<file path="src/rtl/decryption_cfg_sequencer_if.sv">
// -----------------------------------------------------------------------------
// decryption_cfg_sequencer_if
// Groups the job descriptor handshake, the datapath busy flag, the register
// access bus and the job status outputs of decryption_cfg_sequencer.
//   master : sequencer view (drives job_ready, bus strobes/address/data, status)
//   slave  : host/register-file view (drives job descriptor, dec_busy, bus reply)
// -----------------------------------------------------------------------------
interface decryption_cfg_sequencer_if #(
    parameter int addr_witdth = 8,
    parameter int reg_width   = 16
);
    // job descriptor handshake
    logic                   job_valid;
    logic                   job_ready;
    logic [1:0]             job_alg;
    logic [reg_width-1:0]   job_key;
    logic                   dec_busy;
    // register access bus
    logic [addr_witdth-1:0] addr;
    logic                   read;
    logic                   write;
    logic [reg_width-1:0]   wdata;
    logic [reg_width-1:0]   rdata;
    logic                   done;
    logic                   error;
    // job status
    logic                   cfg_done;
    logic                   cfg_err;
    logic [1:0]             err_code;

    modport master (
        input  job_valid, job_alg, job_key, dec_busy, rdata, done, error,
        output job_ready, addr, read, write, wdata, cfg_done, cfg_err, err_code
    );

    modport slave (
        output job_valid, job_alg, job_key, dec_busy, rdata, done, error,
        input  job_ready, addr, read, write, wdata, cfg_done, cfg_err, err_code
    );
endinterface

</file>
<file path="src/rtl/decryption_cfg_sequencer.sv">
// -----------------------------------------------------------------------------
// decryption_cfg_sequencer
// Job-level controller in front of the decryption register file. Accepts one
// job (algorithm + key), waits for the datapath to drain, writes the key
// register, then the select register, optionally reads the key back, and
// reports success or a coded failure.
//
// Ports:
//   clk_sys : system clock
//   rst_n   : asynchronous active-low reset
//   bus     : decryption_cfg_sequencer_if.master (job handshake, dec_busy,
//             register bus addr/read/write/wdata/rdata/done/error,
//             cfg_done/cfg_err/err_code status)
//
// Build option:
//   READBACK_VERIFY_EN : when defined, the key is read back after the select
//                        write and compared (err_code 3 on mismatch). When
//                        undefined, read is tied low and success is reported
//                        straight after the select write completes.
//
// err_code: 1 = illegal algorithm, 2 = bus error or timeout, 3 = readback
// mismatch. It is cleared on job accept and held until the next accept.
// All outputs are registered and change in step with the state register.
// -----------------------------------------------------------------------------
module decryption_cfg_sequencer #(
    parameter int                     addr_witdth      = 8,
    parameter int                     reg_width        = 16,
    parameter logic [addr_witdth-1:0] SELECT_ADDR      = 8'h00,
    parameter logic [addr_witdth-1:0] CAESAR_KEY_ADDR  = 8'h10,
    parameter logic [addr_witdth-1:0] SCYTALE_KEY_ADDR = 8'h12,
    parameter logic [addr_witdth-1:0] ZIGZAG_KEY_ADDR  = 8'h14,
    parameter int                     TIMEOUT          = 16
) (
    input  logic                      clk_sys,
    input  logic                      rst_n,
    decryption_cfg_sequencer_if.master bus
);

    localparam int                TMO_W    = $clog2(TIMEOUT) + 1;
    localparam logic [TMO_W-1:0]  TMO_LAST = TMO_W'(TIMEOUT - 1);

    typedef enum logic [3:0] {
        IDLE     = 4'd0,
        DRAIN    = 4'd1,
        WR_KEY   = 4'd2,
        WAIT_KEY = 4'd3,
        WR_SEL   = 4'd4,
        WAIT_SEL = 4'd5,
        RD_KEY   = 4'd6,
        WAIT_RD  = 4'd7,
        REPORT   = 4'd8
    } state_t;

    state_t                 state_r, state_nxt_s;
    logic [1:0]             alg_r;
    logic [reg_width-1:0]   key_r;
    logic [TMO_W-1:0]       tmo_r;
    logic [1:0]             fail_code_s;
    logic                   accept_s, tmo_hit_s, report_entry_s;

    logic                   job_ready_r, read_r, write_r, cfg_done_r, cfg_err_r;
    logic [addr_witdth-1:0] addr_r;
    logic [reg_width-1:0]   wdata_r;
    logic [1:0]             err_code_r;

    logic                   job_ready_nxt_s, read_nxt_s, write_nxt_s;
    logic                   cfg_done_nxt_s, cfg_err_nxt_s;
    logic [addr_witdth-1:0] addr_nxt_s;
    logic [reg_width-1:0]   wdata_nxt_s;
    logic [1:0]             err_code_nxt_s;

    // Key register address for a given algorithm code.
    function automatic logic [addr_witdth-1:0] key_addr_f(input logic [1:0] alg);
        logic [addr_witdth-1:0] a;
        case (alg)
            2'd0:    a = CAESAR_KEY_ADDR;
            2'd1:    a = SCYTALE_KEY_ADDR;
            2'd2:    a = ZIGZAG_KEY_ADDR;
            default: a = {addr_witdth{1'b0}};
        endcase
        return a;
    endfunction

    // job_ready_r is high exactly while the FSM sits in IDLE
    assign accept_s  = bus.job_valid & job_ready_r;
    assign tmo_hit_s = (tmo_r == TMO_LAST);

    // State register.
    always_ff @(posedge clk_sys or negedge rst_n) begin
        if (!rst_n) begin
            state_r <= IDLE;
        end else begin
            state_r <= state_nxt_s;
        end
    end

    // Latch the job descriptor on accept.
    always_ff @(posedge clk_sys or negedge rst_n) begin
        if (!rst_n) begin
            alg_r <= 2'd0;
            key_r <= {reg_width{1'b0}};
        end else if (accept_s) begin
            alg_r <= bus.job_alg;
            key_r <= bus.job_key;
        end else begin
            alg_r <= alg_r;
            key_r <= key_r;
        end
    end

    // Wait-cycle counter: cleared on every strobe, counts in wait states.
    always_ff @(posedge clk_sys or negedge rst_n) begin
        if (!rst_n) begin
            tmo_r <= {TMO_W{1'b0}};
        end else begin
            case (state_r)
                WAIT_KEY, WAIT_SEL, WAIT_RD: tmo_r <= tmo_hit_s ? tmo_r : tmo_r + {{(TMO_W-1){1'b0}}, 1'b1};
                default:                     tmo_r <= {TMO_W{1'b0}};
            endcase
        end
    end

    // Next-state logic; fail_code_s carries the outcome when moving to REPORT.
    always_comb begin
        state_nxt_s = state_r;
        fail_code_s = 2'd0;
        case (state_r)
            IDLE: begin
                if (accept_s) state_nxt_s = DRAIN;
                else          state_nxt_s = IDLE;
            end
            DRAIN: begin
                // an illegal algorithm is rejected without waiting for the drain
                if (alg_r == 2'd3) begin
                    state_nxt_s = REPORT;
                    fail_code_s = 2'd1;
                end else if (!bus.dec_busy) begin
                    state_nxt_s = WR_KEY;
                end else begin
                    state_nxt_s = DRAIN;
                end
            end
            WR_KEY: state_nxt_s = WAIT_KEY;
            WR_SEL: state_nxt_s = WAIT_SEL;
            RD_KEY: state_nxt_s = WAIT_RD;
            WAIT_KEY, WAIT_SEL, WAIT_RD: begin
                if (bus.done && bus.error) begin
                    state_nxt_s = REPORT;
                    fail_code_s = 2'd2;
                end else if (bus.done) begin
                    if (state_r == WAIT_KEY) begin
                        state_nxt_s = WR_SEL;
`ifdef READBACK_VERIFY_EN
                    end else if (state_r == WAIT_SEL) begin
                        state_nxt_s = RD_KEY;
                    end else begin
                        state_nxt_s = REPORT;
                        fail_code_s = (bus.rdata != key_r) ? 2'd3 : 2'd0;
                    end
`else
                    end else begin
                        state_nxt_s = REPORT;
                    end
`endif
                end else if (tmo_hit_s) begin
                    state_nxt_s = REPORT;
                    fail_code_s = 2'd2;
                end else begin
                    state_nxt_s = state_r;
                end
            end
            REPORT:  state_nxt_s = IDLE;
            default: state_nxt_s = IDLE;
        endcase
    end

`ifndef READBACK_VERIFY_EN
    logic unused_rdata_s;
    assign unused_rdata_s = ^bus.rdata;
`endif

    assign report_entry_s = (state_nxt_s == REPORT) && (state_r != REPORT);

    // Output decode from the next state so registered outputs align with state_r.
    always_comb begin
        job_ready_nxt_s = (state_nxt_s == IDLE);
        write_nxt_s     = (state_nxt_s == WR_KEY) || (state_nxt_s == WR_SEL);
`ifdef READBACK_VERIFY_EN
        read_nxt_s      = (state_nxt_s == RD_KEY);
`else
        read_nxt_s      = 1'b0;
`endif
        addr_nxt_s      = addr_r;
        wdata_nxt_s     = wdata_r;
        case (state_nxt_s)
            WR_KEY: begin
                addr_nxt_s  = key_addr_f(alg_r);
                wdata_nxt_s = key_r;
            end
            WR_SEL: begin
                addr_nxt_s  = SELECT_ADDR;
                wdata_nxt_s = {{(reg_width-2){1'b0}}, alg_r};
            end
            RD_KEY: begin
                addr_nxt_s  = key_addr_f(alg_r);
            end
            default: begin
                addr_nxt_s  = addr_r;
                wdata_nxt_s = wdata_r;
            end
        endcase
        cfg_done_nxt_s = report_entry_s && (fail_code_s == 2'd0);
        cfg_err_nxt_s  = report_entry_s && (fail_code_s != 2'd0);
        if (accept_s) begin
            err_code_nxt_s = 2'd0;
        end else if (report_entry_s) begin
            err_code_nxt_s = fail_code_s;
        end else begin
            err_code_nxt_s = err_code_r;
        end
    end

    // Output registers.
    always_ff @(posedge clk_sys or negedge rst_n) begin
        if (!rst_n) begin
            job_ready_r <= 1'b1;
            addr_r      <= {addr_witdth{1'b0}};
            read_r      <= 1'b0;
            write_r     <= 1'b0;
            wdata_r     <= {reg_width{1'b0}};
            cfg_done_r  <= 1'b0;
            cfg_err_r   <= 1'b0;
            err_code_r  <= 2'd0;
        end else begin
            job_ready_r <= job_ready_nxt_s;
            addr_r      <= addr_nxt_s;
            read_r      <= read_nxt_s;
            write_r     <= write_nxt_s;
            wdata_r     <= wdata_nxt_s;
            cfg_done_r  <= cfg_done_nxt_s;
            cfg_err_r   <= cfg_err_nxt_s;
            err_code_r  <= err_code_nxt_s;
        end
    end

    assign bus.job_ready = job_ready_r;
    assign bus.addr      = addr_r;
    assign bus.read      = read_r;
    assign bus.write     = write_r;
    assign bus.wdata     = wdata_r;
    assign bus.cfg_done  = cfg_done_r;
    assign bus.cfg_err   = cfg_err_r;
    assign bus.err_code  = err_code_r;

endmodule

</file>
<file path="src/flat_wrapper.sv">
// flat-port wrapper written by rule: the top's interface ports become plain ports
module decryption_cfg_sequencer_flat 
#(
    parameter int                     addr_witdth      = 8,
    parameter int                     reg_width        = 16,
    parameter logic [addr_witdth-1:0] SELECT_ADDR      = 8'h00,
    parameter logic [addr_witdth-1:0] CAESAR_KEY_ADDR  = 8'h10,
    parameter logic [addr_witdth-1:0] SCYTALE_KEY_ADDR = 8'h12,
    parameter logic [addr_witdth-1:0] ZIGZAG_KEY_ADDR  = 8'h14,
    parameter int                     TIMEOUT          = 16
)
  (clk_sys, rst_n, bus_job_valid, bus_job_alg, bus_job_key, bus_dec_busy, bus_rdata, bus_done, bus_error, bus_job_ready, bus_addr, bus_read, bus_write, bus_wdata, bus_cfg_done, bus_cfg_err, bus_err_code);
  decryption_cfg_sequencer_if #(.addr_witdth(addr_witdth), .reg_width(reg_width)) bus_i ();
  input  logic clk_sys;
  input  logic rst_n;
  input wire logic [$bits(bus_i.job_valid)-1:0] bus_job_valid;
  input wire logic [$bits(bus_i.job_alg)-1:0] bus_job_alg;
  input wire logic [$bits(bus_i.job_key)-1:0] bus_job_key;
  input wire logic [$bits(bus_i.dec_busy)-1:0] bus_dec_busy;
  input wire logic [$bits(bus_i.rdata)-1:0] bus_rdata;
  input wire logic [$bits(bus_i.done)-1:0] bus_done;
  input wire logic [$bits(bus_i.error)-1:0] bus_error;
  output wire logic [$bits(bus_i.job_ready)-1:0] bus_job_ready;
  output wire logic [$bits(bus_i.addr)-1:0] bus_addr;
  output wire logic [$bits(bus_i.read)-1:0] bus_read;
  output wire logic [$bits(bus_i.write)-1:0] bus_write;
  output wire logic [$bits(bus_i.wdata)-1:0] bus_wdata;
  output wire logic [$bits(bus_i.cfg_done)-1:0] bus_cfg_done;
  output wire logic [$bits(bus_i.cfg_err)-1:0] bus_cfg_err;
  output wire logic [$bits(bus_i.err_code)-1:0] bus_err_code;
  assign bus_i.job_valid = bus_job_valid;
  assign bus_i.job_alg = bus_job_alg;
  assign bus_i.job_key = bus_job_key;
  assign bus_i.dec_busy = bus_dec_busy;
  assign bus_i.rdata = bus_rdata;
  assign bus_i.done = bus_done;
  assign bus_i.error = bus_error;
  assign bus_job_ready = bus_i.job_ready;
  assign bus_addr = bus_i.addr;
  assign bus_read = bus_i.read;
  assign bus_write = bus_i.write;
  assign bus_wdata = bus_i.wdata;
  assign bus_cfg_done = bus_i.cfg_done;
  assign bus_cfg_err = bus_i.cfg_err;
  assign bus_err_code = bus_i.err_code;
  decryption_cfg_sequencer #(.addr_witdth(addr_witdth), .reg_width(reg_width), .SELECT_ADDR(SELECT_ADDR), .CAESAR_KEY_ADDR(CAESAR_KEY_ADDR), .SCYTALE_KEY_ADDR(SCYTALE_KEY_ADDR), .ZIGZAG_KEY_ADDR(ZIGZAG_KEY_ADDR), .TIMEOUT(TIMEOUT)) u_core (.clk_sys(clk_sys), .rst_n(rst_n), .bus(bus_i));
endmodule
</file>
<file path="config.mk">
export PLATFORM = asap7
export DESIGN_NAME = decryption_cfg_sequencer_flat
export DESIGN_NICKNAME = d
export VERILOG_FILES = /design/src/rtl/decryption_cfg_sequencer_if.sv /design/src/rtl/decryption_cfg_sequencer.sv /design/src/flat_wrapper.sv
export SDC_FILE = /design/constraint.sdc
export NUM_CORES = 1
export LEC_CHECK = 0
export ABC_CLOCK_PERIOD_IN_PS = 310
export BUFFER_PORTS_ARGS = -buffer_cell BUFx2_ASAP7_75t_R
export CORE_MARGIN = 1.5
export CORE_UTILIZATION = 54
export CORNER = TC
export CTS_CLUSTER_DIAMETER = 15
export DETAILED_ROUTE_END_ITERATION = 10
export PLACE_DENSITY = 0.83
export SLEW_MARGIN = 0
export SYNTH_ARGS = -nofsm -noshare
export SYNTH_HDL_FRONTEND = slang
export SYNTH_SLANG_ARGS = --single-unit
</file>
<file path="constraint.sdc">
# times in ps, capacitances in fF
create_clock -name clk_sys -period 310 [get_ports clk_sys]
set_clock_uncertainty 20 [all_clocks]
set_input_delay 0 -clock clk_sys [delete_from_list [all_inputs] [get_ports clk_sys]]
set_output_delay 0 -clock clk_sys [all_outputs]
set_load 3 [all_outputs]
</file>
==> results of run 1 <==
area by class of cell:
| type | count | area [um2] |
|---|---|---|
| clock buffer | 5 | 0.3645 |
| clock inverter | 3 | 0.2770 |
| fill | 285 | 12.66 |
| inverter | 51 | 2.260 |
| multi-input combinational | 124 | 12.17 |
| sequential | 52 | 19.71 |
| tap | 58 | 1.691 |
| tie | 58 | 2.537 |
| timing repair buffer | 158 | 11.75 |
flip-flops by register name, summed over array words and instances (netlist names):
register,cells
u_core.tmo_r,5
u_core.alg_r,2
u_core.state_r,4
u_core.bus.addr,3
u_core.bus.cfg_done,1
u_core.bus.wdata,16
u_core.key_r,16
u_core.bus.cfg_err,1
u_core.bus.err_code,2
u_core.bus.write,1
u_core.bus.job_ready,1
placed cells by master, fill, tap and decap left out, types with 3 or more instances in the layout:
master and instances:
BUFx2 151, DFFASRHQNx1 52, TIEHIx1 52, INVx1 50
NAND2x1 26, OA211x2 20, AO21x1 20, AND3x1 19
BUFx3 11, NOR2x1 6, OR3x1 6, OA21x2 6
TIELOx1 6, AND2x2 3, AND4x1 3
stage by stage:
| step | worst slack, ps | cell area (um2) |
|---|---|---|
| 2_1_floorplan | 30.88 | 38.26 |
| 3_3_place_gp | 22.36 | 42.97 |
| 3_5_place_dp | 18.29 | 42.97 |
| 4_1_cts | 7.358 | 50.68 |
| 5_1_grt | 3.948 | 50.77 |
| 6_report | 7.941 | 50.77 |
routing by layer:
layer | global-route usage (%) | vias to the layer above | part of all wire, %
M1 | - | 1139 | -
M2 | 16.43 | 1563 | 31
M3 | 17.31 | 238 | 52
M4 | 2.240 | 39 | 12
M5 | 2.918 | 0 | 4.3
M6 | 0 | 0 | 0
M7 | 0 | - | 0
repair_timing:
action,CTS,global route
setup endpoints to repair,0,1
hold endpoints to repair,70,1
resized for setup,0,1
hold buffers,97,1
worst paths after layout:
check | start | to | slack, ps
hold / removal | rst_n | u_core.bus.wdata[1] | 3
setup reg to reg | u_core.state_r[0] | u_core.bus.wdata[15] | 8
setup / recovery | u_core.state_r[0] | u_core.bus.wdata[15] | 8
min in group clk_sys | bus_job_key[6] | u_core.key_r[6] | 8
hold reg to reg | u_core.bus.addr[1] | u_core.bus.addr[1] | 43
max in group asynchronous | rst_n | u_core.bus.job_ready | 178
cells by family after synthesis:
| group | synth area share (%) |
|---|---|
| AND/OR/NAND/NOR | 17.63 |
| buffers and inverters | 10.75 |
| AO/OA/AOI/OAI | 16.33 |
| flip-flops | 55.05 |
| other | 0.2443 |
where the power goes:
group / switching [uW] / total (uW) / leakage (uW) / internal [uW]
Sequential: 51.4 / 363 / 0.00879 / 312
Combinational: 252 / 512 / 0.0243 / 260
Clock: 68.9 / 91.0 / 0.000674 / 22.0
Total: 372 / 966 / 0.0338 / 594
synth_stat cells:
library cell and count:
AO21x1 20, AO21x2 1, AND2x2 3, AO31x2 1, NAND2x1 26, OR2x2 1
AOI221x1 1, TIELOx1 1, AO32x1 1, AOI21x1 2, AND3x1 20, OA211x2 20
AOI22x1 1, BUFx6f 2, TIEHIx1 1, BUFx2 13, OR5x1 2, AND4x1 3
NOR2x1 6, DFFASRHQNx1 52, OA21x2 6, BUFx3 1, OR3x1 6, NOR2x2 1
OR4x1 2, BUFx12f 1, INVx1 50, OAI21x1 1, INVx3 1
worst register-to-register path, stage by stage (launching register included):
cell and delay, ps:
DFFASRHQNx1 85, INVx3 24, NAND2x1 14, OR5x1 76, BUFx3 41, OA211x2 41
==> results by group, run 1 <==
Run status
  – Outcome: complete, no violations

Synthesis
  – Seq/Total Area, Yosys: roughly 55%
  – Syn avg cell area: between 0.1 and 0.15 um2
  – Syn Std Cell Area: 35.81 um2
  – Top cell type's share of synthesized area: about 55%
  – Synth area leader: DFFASRHQNx1
  – Post-Syn Instances: around 250
  – Number of synthesis warnings: 1
  – Most area-consuming cells after synthesis: DFFASRHQNx1 (55%), OA211x2 (6.5%), NAND2x1 (6.4%)
  – Yosys reg bits: 52
  – Cell variety after synth: 29

Place
  – DPL Wire Length: about 490 um
  – GPL Wtd Cong: around 0.5
  – Dpl cells: about 400
  – Buffers on Ports: 48

STA
  – Setup-failing EPs final: 0
  – Slew Limit Fails: 0
  – Slew margin rel.: a little under half
  – Hold_ws: 3.265 ps
  – Setup tns final: 0 ps
  – Fmax: 3.311 GHz
  – Period utilisation layout: slightly below 100%
  – Slew @ Worst Pin: 168.3 ps
  – Final hold violations: 0
  – RSZ-0062 raised after global routing: false
  – Final worst path period need: roughly 300 ps

Clock network
  – CTS tree: built
  – Postcts setup bufs: 0
  – Clock sinks: 52
  – Inserted Clock Buffers: 5
  – Worst skew pair latency: roughly 60 ps
  – CTS H-tree depth: 2
  – CTS Buffer Depth: 2
  – Clock transition at path regs: 53 ps
  – Root Buffer: BUFx2

Drt
  – M3 wire len: 401 um
  – 1st-iter DRT viols: 100
  – M2 wire length: 244 um
  – Number of remaining DRC errors: 0
  – DR WL/cell: approximately 1.5 um
  – M4 wire length: approximately 96 um
  – Routed wire length: between 700 and 800 um
  – Pre-antenna DRT Iters: 5
  – DR vias/cell: ~5.9
  – Post-route ant nets: 0
  – DR vias: just under 3k

Cells and area
  – Synth-to-Final Area Change: 41.78%
  – Nets: around 500
  – Layout Cells excl Fill: 509
  – Share of cells above drive strength 1: between 40% and 50%
  – # diodes: 0
  – Final core occ: 80.05%

Worst setup path
  – Crit-path cells: INVx3, NAND2x1, OR5x1, BUFx3, OA211x2
  – CP peak stage delay: 85 ps
  – Critical path's top delay family: simple AND/OR/NAND/NOR gates
  – CP Capture Type: register
  – Crit path depth: 5
  – Worst path buffer plus inverter count: 2
  – Crit path launch type: register
  – Reg2reg path depth: 5
  – Worst Path Required: 350 ps
  – Crit path max fanout: 10
  – Slowest library cell on the worst path: DFFASRHQNx1
  – Worst Path Arrival: between 300 and 400 ps
  – CP Class: reg -> reg

Pwr
  – PwrDens: around 19000 nW/um2
  – Pleak: 0.03379 uW
  – Maximum VDD drop: 0.005140 V
  – Pwr Total: 966.4 uW

GRT
  – Vias in the first global route: ~2.9k
  – Largest net degree at the start of global routing: 38
  – First-pass GRT wire length: around 1.3 mm
  – Total global-route track usage: about 8%
  – GR Overflow Total: 0

Die
  – Core area: about 63 um2
  – Die Area: 124.2 um2
  – Starting Density: roughly 56%
  – DIE WIDTH: ~11 um
  – I/O pin cnt: 71
  – Die H: roughly 11 um
  – Site row count: 29

Hold path
  – HP Class: in -> async

Run
  – Max-Cap Viols: 0
Note: power is estimated with default switching activity, not from simulation.
==> run 2: changes to the inputs <==
--- a/config.mk
+++ b/config.mk
@@ -5,6 +5,7 @@
 export SDC_FILE = /design/constraint.sdc
 export NUM_CORES = 1
 export LEC_CHECK = 0
+export ABC_AREA = 1
 export ABC_CLOCK_PERIOD_IN_PS = 310
 export BUFFER_PORTS_ARGS = -buffer_cell BUFx2_ASAP7_75t_R
 export CORE_MARGIN = 1.5
==> run 2 against run 1 <==
  * Cell count decreased by 3.1%
  * Die area decreased by 0.13%
  * Sequential power decreased by 8.0%
  * Critical path depth increased by 1
  * Utilization decreased by 0.90 points
  * Global-route usage about the same
  * Sequential share of layout area increased by 0.44 points
  * Setup slack improved by 9.9 ps
  * Fmax increased by 3.4%
  * Synthesized area decreased by 0.16%
  * Critical path type unchanged
  * Critical endpoint is now u_core.state_r[2]
  * Largest power group unchanged
==> results by group, run 2 <==
Clock network
  – CTS tree: built
  – Root Buffer: BUFx2
  – CTS H-tree depth: 2 (unchanged)
  – Clock sinks: 52 (unchanged)
  – Clock transition at path regs: 47 ps (-6 ps)
  – Inserted Clock Buffers: 5 (unchanged)
  – CTS Buffer Depth: 2 (unchanged)
  – Worst skew pair latency: 58 ps (-2 ps)

Worst setup path
  – CP Class: reg -> reg
  – Crit path launch type: register
  – Worst Path Arrival: 315 ps (-27 ps)
  – Worst Path Required: 332 ps (-17 ps)
  – CP Capture Type: register
  – Crit path max fanout: 6 (-4)

Die
  – Starting Density: 56.37% (-0.091 points)
  – Core area: 63.42 um2 (unchanged)
  – Die H: 11.14 um (about the same)
  – I/O pin cnt: 71 (unchanged)
  – DIE WIDTH: 11.14 um (about the same)
  – Site row count: 29 (unchanged)
  – Die Area: 124.0 um2 (-0.13%)

STA
  – Setup tns final: 0 ps (unchanged)
  – Setup-failing EPs final: 0 (unchanged)
  – Slew margin rel.: 56.66% (+9.3 points)
  – Slew @ Worst Pin: 138.7 ps (-29.63 ps)
  – Final worst path period need: 292.1 ps (-9.948 ps)
  – Fmax: 3.423 GHz (+3.4%)
  – Period utilisation layout: 94.23% (-3.2 points)
  – Final hold violations: 0 (unchanged)
  – RSZ-0062 raised after global routing: false
  – Slew Limit Fails: 0 (unchanged)

Synthesis
  – Syn Std Cell Area: 35.75 um2 (-0.16%)
  – Main synth FF type: DFFASRHQNx1
  – Most area-consuming cells after synthesis: DFFASRHQNx1 (55%), INVx1 (7.1%), AO21x1 (5.6%)
  – Number of synthesis warnings: 1 (unchanged)
  – Post-Syn Instances: 241 (-2.0%)
  – Cell variety after synth: 26 (-10%)
  – Most common cell in the netlist: INVx1
  – Seq/Total Area, Yosys: 55.14% (+0.090 points)
  – Syn avg cell area: 0.1483 um2 (+1.9%)
  – Share of synthesized registers carrying an async set or reset: 100.0% (unchanged)
  – Top post-synthesis cells by count: INVx1 (58), DFFASRHQNx1 (52), AO21x1 (23)
  – Synth area leader: DFFASRHQNx1
  – Top cell type's share of synthesized area: 55.14% (+0.090 points)
  – Yosys reg bits: 52 (unchanged)

Cells and area
  – Commonest non-fill, non-tap cell in the layout: BUFx2
  – Most frequent cells in the layout: BUFx2 (144), INVx1 (58), DFFASRHQNx1 (52), TIEHIx1 (52), AO21x1 (23)
  – Share of cells above drive strength 1: 41.38% (-3.2 points)
  – Final core occ: 79.15% (-0.90 points)
  – # diodes: 0 (unchanged)
  – Nets: 474 (-3.3%)
  – Filler cell count: 290 (+1.8%)
  – Synth-to-Final Area Change: 40.42%

Run
  – Max-Cap Viols: 0 (unchanged)

Pwr
  – PwrDens: 17450 nW/um2 (-8.3%)
  – Maximum VDD drop: 0.004671 V (-9.1%)
  – Pwr Total: 876.0 uW (-9.4%)
  – Pleak: 0.03322 uW (-1.7%)

Run status
  – Outcome: complete, no violations

GRT
  – First-pass GRT wire length: 1.293 mm (-0.54%)
  – GR Overflow Total: 0 (unchanged)
  – Vias in the first global route: 2744 (-4.7%)
  – Total global-route track usage: 8.009% (-0.014 points)
  – Largest net degree at the start of global routing: 33 (-13%)

Drt
  – Number of remaining DRC errors: 0 (unchanged)
  – DR vias/cell: 5.690 (-2.8%)
  – 1st-iter DRT viols: 61 (-39%)
  – Routed wire length: 788 um (+1.7%)
  – Post-route ant nets: 0 (unchanged)
  – DR WL/cell: 1.598 um (+5.0%)
  – Pre-antenna DRT Iters: 3 (-2)
  – DR vias: 2805 (-5.8%)

Place
  – GPL Wtd Cong: 0.5112 (-0.29%)
  – Buffers on Ports: 48 (unchanged)
  – DPL Wire Length: 470.4 um (-3.9%)

Hold path
  – HP Class: in -> reg
## run 2: critical path: stages (launching register included)
cell and delay, ps:
DFFASRHQNx1 97, AOI211x1 62, OA21x2 35, BUFx2 18
AOI21x1 12, BUFx2 23, INVx1 8
## run 2: cells by family after synthesis
| family | Yosys count | synth area share, % |
|---|---|---|
| buf+inv | 75 | 10.64 |
| compound gates | 56 | 17.74 |
| simple gates | 56 | 16.23 |
| flops | 52 | 55.14 |
| other cells | 2 | 0.2447 |
## run 2: path summary, 6_finish.rpt
path	from	to	slack, ps	cells after the start
worst max-delay path	u_core.state_r[0]	u_core.state_r[2]	18	6
worst min register to register	u_core.bus.wdata[3]	u_core.bus.wdata[3]	34	1
min in group asynchronous	rst_n	u_core.tmo_r[4]	12	7
worst min-delay path	bus_job_key[1]	u_core.key_r[1]	3	6
max in group asynchronous	rst_n	u_core.bus.job_ready	182	6
worst max register to register	u_core.state_r[0]	u_core.state_r[2]	18	6
## run 2: layout make-up
class,instances,area [um2],share of cell area [%]
Timing Repair Buffer,143,10.48,20.88
Inverter,62,2.770,5.518
Tap cell,58,1.691,3.369
Tie cell,58,2.537,5.054
Multi-Input combinational cell,112,12.15,24.19
Sequential cell,52,19.71,39.27
Clock inverter,1,0.1166,0.2324
Clock buffer,7,0.7436,1.481
## run 2: where the power goes
part | total [uW] | switching [uW] | internal, uW | leakage, uW
Clock | 107 | 63.6 | 43.2 | 0.00104
Sequential | 334 | 47.4 | 286 | 0.00838
Combinational | 435 | 238 | 197 | 0.0238
## run 2: per-stage QoR
step                      area, um2  cells  hold WS (ps)  setup WS, ps
after global placement        42.70    394         4.506         30.75
after floorplan               38.20    297        -46.67         40.65
after global routing          50.20    493        0.9858         11.08
after CTS                     50.20    493        0.2802         20.22
final                         50.20    493         2.636         17.89
after detailed placement      42.70    394         4.925         26.60
## run 2: per-layer routing
metal | vias up | global-route usage [%] | routed length [um] | part of all wire, %
M1 | 1069 | - | - | -
M2 | 1494 | 16.22 | 248 | 31
M3 | 209 | 17.81 | 426 | 54
M4 | 33 | 1.818 | 75 | 9.5
M5 | 0 | 2.817 | 38 | 4.8
M6 | 0 | 0 | 0 | 0
M7 | - | 0 | 0 | 0
## run 2: timing repair
item	4_1_cts	5_1_grt
gates resized for setup	0	0
setup buffers	0	0
hold buffers	91	0
hold endpoints to repair	71	0
endpoints found under the setup margin	0	0
==> run 3: changes to the inputs <==
--- a/config.mk
+++ b/config.mk
@@ -13,6 +13,7 @@
 export CORNER = TC
 export CTS_CLUSTER_DIAMETER = 15
 export DETAILED_ROUTE_END_ITERATION = 10
+export MAX_ROUTING_LAYER = M5
 export PLACE_DENSITY = 0.83
 export SLEW_MARGIN = 0
 export SYNTH_ARGS = -nofsm -noshare
==> run 3 against run 2 <==
  * Routed wire length decreased by 0.25%
  * Fmax fell by 1.4%
  * First-iteration DRC count is 8.2% higher
  * Critical endpoint is now u_core.bus.err_code[1]
  * Largest cell class unchanged
  * Largest power group unchanged
==> results by group, run 3 (same netlist as run 2, synthesis figures left out) <==
Run status
  – Outcome: complete, no violations

STA
  – Slew @ Worst Pin: 139.8 ps (+1.073 ps)
  – Final hold violations: 0 (unchanged)
  – Final setup margin: 13.68 ps (-4.214 ps)
  – Fmax: 3.375 GHz (-1.4%)
  – Slew margin rel.: 56.32% (-0.34 points)
  – RSZ-0062 raised after global routing: false
  – Final worst path period need: 296.3 ps (+4.214 ps)
  – Period utilisation layout: 95.59% (+1.4 points)
  – Setup tns final: 0 ps (unchanged)
  – Setup-failing EPs final: 0 (unchanged)
  – Slew Limit Fails: 0 (unchanged)
  – Hold_ws: 1.152 ps (-1.484 ps)

Worst setup path
  – Crit path max fanout: 6 (unchanged)
  – Worst Path Arrival: 319 ps (+5 ps)
  – CP Class: reg -> reg
  – Reg2reg path depth: 5 (-1)
  – Crit path launch type: register
  – R2r setup slk: 14 ps (-4 ps)
  – Worst Path Required: 333 ps (about the same)
  – CP Capture Type: register
  – R2R Path End: u_core.bus.err_code[1]
  – FF-to-FF Start: u_core.state_r[0]

Clock network
  – Worst skew pair latency: 58 ps (about the same)
  – Clock transition at path regs: 46 ps (about the same)
  – Root Buffer: BUFx2
  – Inserted Clock Buffers: 5 (unchanged)
  – CTS tree: built
  – Clock sinks: 52 (unchanged)
  – CTS Buffer Depth: 2 (unchanged)
  – Postcts setup bufs: 0 (unchanged)
  – CTS H-tree depth: 2 (unchanged)

GRT
  – Largest net degree at the start of global routing: 33 (unchanged)
  – Total global-route track usage: 10.37% (+2.4 points)
  – GR Overflow Total: 0 (unchanged)
  – First-pass GRT wire length: 1.295 mm (+0.15%)
  – Vias in the first global route: 2812 (+2.5%)

Hold path
  – Hold depth: 6 (unchanged)
  – HP Class: in -> reg
  – Endpoint, Worst Hold: u_core.key_r[3]
  – Hold_sp: bus_job_key[3]

Place
  – GPL Wtd Cong: 0.5551 (+8.6%)
  – Dpl cells: 394 (unchanged)
  – DPL Wire Length: 464.6 um (-1.2%)
  – Buffers on Ports: 48 (unchanged)
  – Pre-CTS WS: 26.78 ps (+0.1776 ps)

Die
  – Core area: 63.42 um2 (unchanged)
  – Starting Density: 56.37% (unchanged)
  – DIE WIDTH: 11.14 um (unchanged)
  – Die Area: 124.0 um2 (unchanged)
  – Die H: 11.14 um (unchanged)
  – Site row count: 29 (unchanged)
  – I/O pin cnt: 71 (unchanged)

Drt
  – Routed wire length: 786 um (-0.25%)
  – M3 wire len: 431 um (+1.2%)
  – Pre-antenna DRT Iters: 4 (+1)
  – DR vias: 2754 (-1.8%)
  – DR vias/cell: 5.586 (-1.8%)
  – M2 wire length: 259 um (+4.4%)
  – M4 wire length: 56 um (-25%)
  – DR WL/cell: 1.594 um (-0.25%)
  – Number of remaining DRC errors: 0 (unchanged)
  – 1st-iter DRT viols: 66 (+8.2%)
  – Post-route ant nets: 0 (unchanged)

Cells and area
  – Synth-to-Final Area Change: 40.42% (unchanged)
  – Most frequent cells in the layout: BUFx2 (144), INVx1 (58), DFFASRHQNx1 (52), TIEHIx1 (52), AO21x1 (23)
  – Layout Cells excl Fill: 493 (unchanged)
  – Share of cells above drive strength 1: 41.38% (unchanged)
  – Commonest non-fill, non-tap cell in the layout: BUFx2
  – # diodes: 0 (unchanged)
  – Nets: 474 (unchanged)
  – Filler cell count: 280 (-3.4%)

Pwr
  – Pleak: 0.03326 uW (+0.12%)
  – Maximum VDD drop: 0.004687 V (+0.34%)
  – Pwr Total: 878.6 uW (+0.30%)
  – PwrDens: 17500 nW/um2 (+0.30%)

Run
  – Max-Cap Viols: 0 (unchanged)
run 3: layout make-up:
class | instances | area, um2 | area share [%]
Clock buffer | 7 | 0.7436 | 1.481
Clock inverter | 1 | 0.1166 | 0.2324
Inverter | 62 | 2.770 | 5.518
Multi-Input combinational cell | 112 | 12.15 | 24.19
Sequential cell | 52 | 19.71 | 39.27
Tap cell | 58 | 1.691 | 3.369
Tie cell | 58 | 2.537 | 5.054
Timing Repair Buffer | 143 | 10.48 | 20.88
run 3: through the flow:
stage	util, %	instance area, um2
final	79.15	50.20
after global routing	79.15	50.20
after CTS	79.15	50.20
after detailed placement	67.33	42.70
after global placement	67.33	42.70
after floorplan	-	38.20
run 3: metal layers:
metal | share of wire [%] | GRT usage (%) | vias to the layer above
M7 | 0 | - | -
M6 | 0 | - | 0
M5 | 4.8 | 2.918 | 0
M4 | 7.1 | 1.331 | 41
M3 | 55 | 17.93 | 153
M2 | 33 | 16.22 | 1491
M1 | - | - | 1069
run 3: worst max-delay path: stages (launching register included):
cell and delay (ps):
DFFASRHQNx1 95, AOI211x1 51, NAND3x1 62, NAND3x1 18, AOI21x1 14, BUFx2 21
run 3: repair_timing:
item | CTS | global route
resized for setup | 0 | 0
hold buffers | 91 | 0
setup endpoints to repair | 0 | 0
hold endpoints to repair | 71 | 0
run 3: worst max-delay path by stage:
stage	startpoint	to	slack, ps	cells past startpoint
after CTS	u_core.state_r[0]	u_core.bus.err_code[1]	18	5
after global placement	u_core.state_r[3]	u_core.bus.job_ready	31	8
after detailed placement	u_core.state_r[3]	u_core.bus.job_ready	27	8
after global routing	u_core.state_r[3]	u_core.bus.err_code[1]	5	6
after floorplan	u_core.state_r[2]	u_core.bus.err_code[1]	41	4
final	u_core.state_r[0]	u_core.bus.err_code[1]	14	5
run 3: where the power goes:
part	switching [uW]	leakage (uW)	internal, uW
Clock	64.2	0.00104	43.3
Combinational	239	0.0238	199
Sequential	47.5	0.00838	286
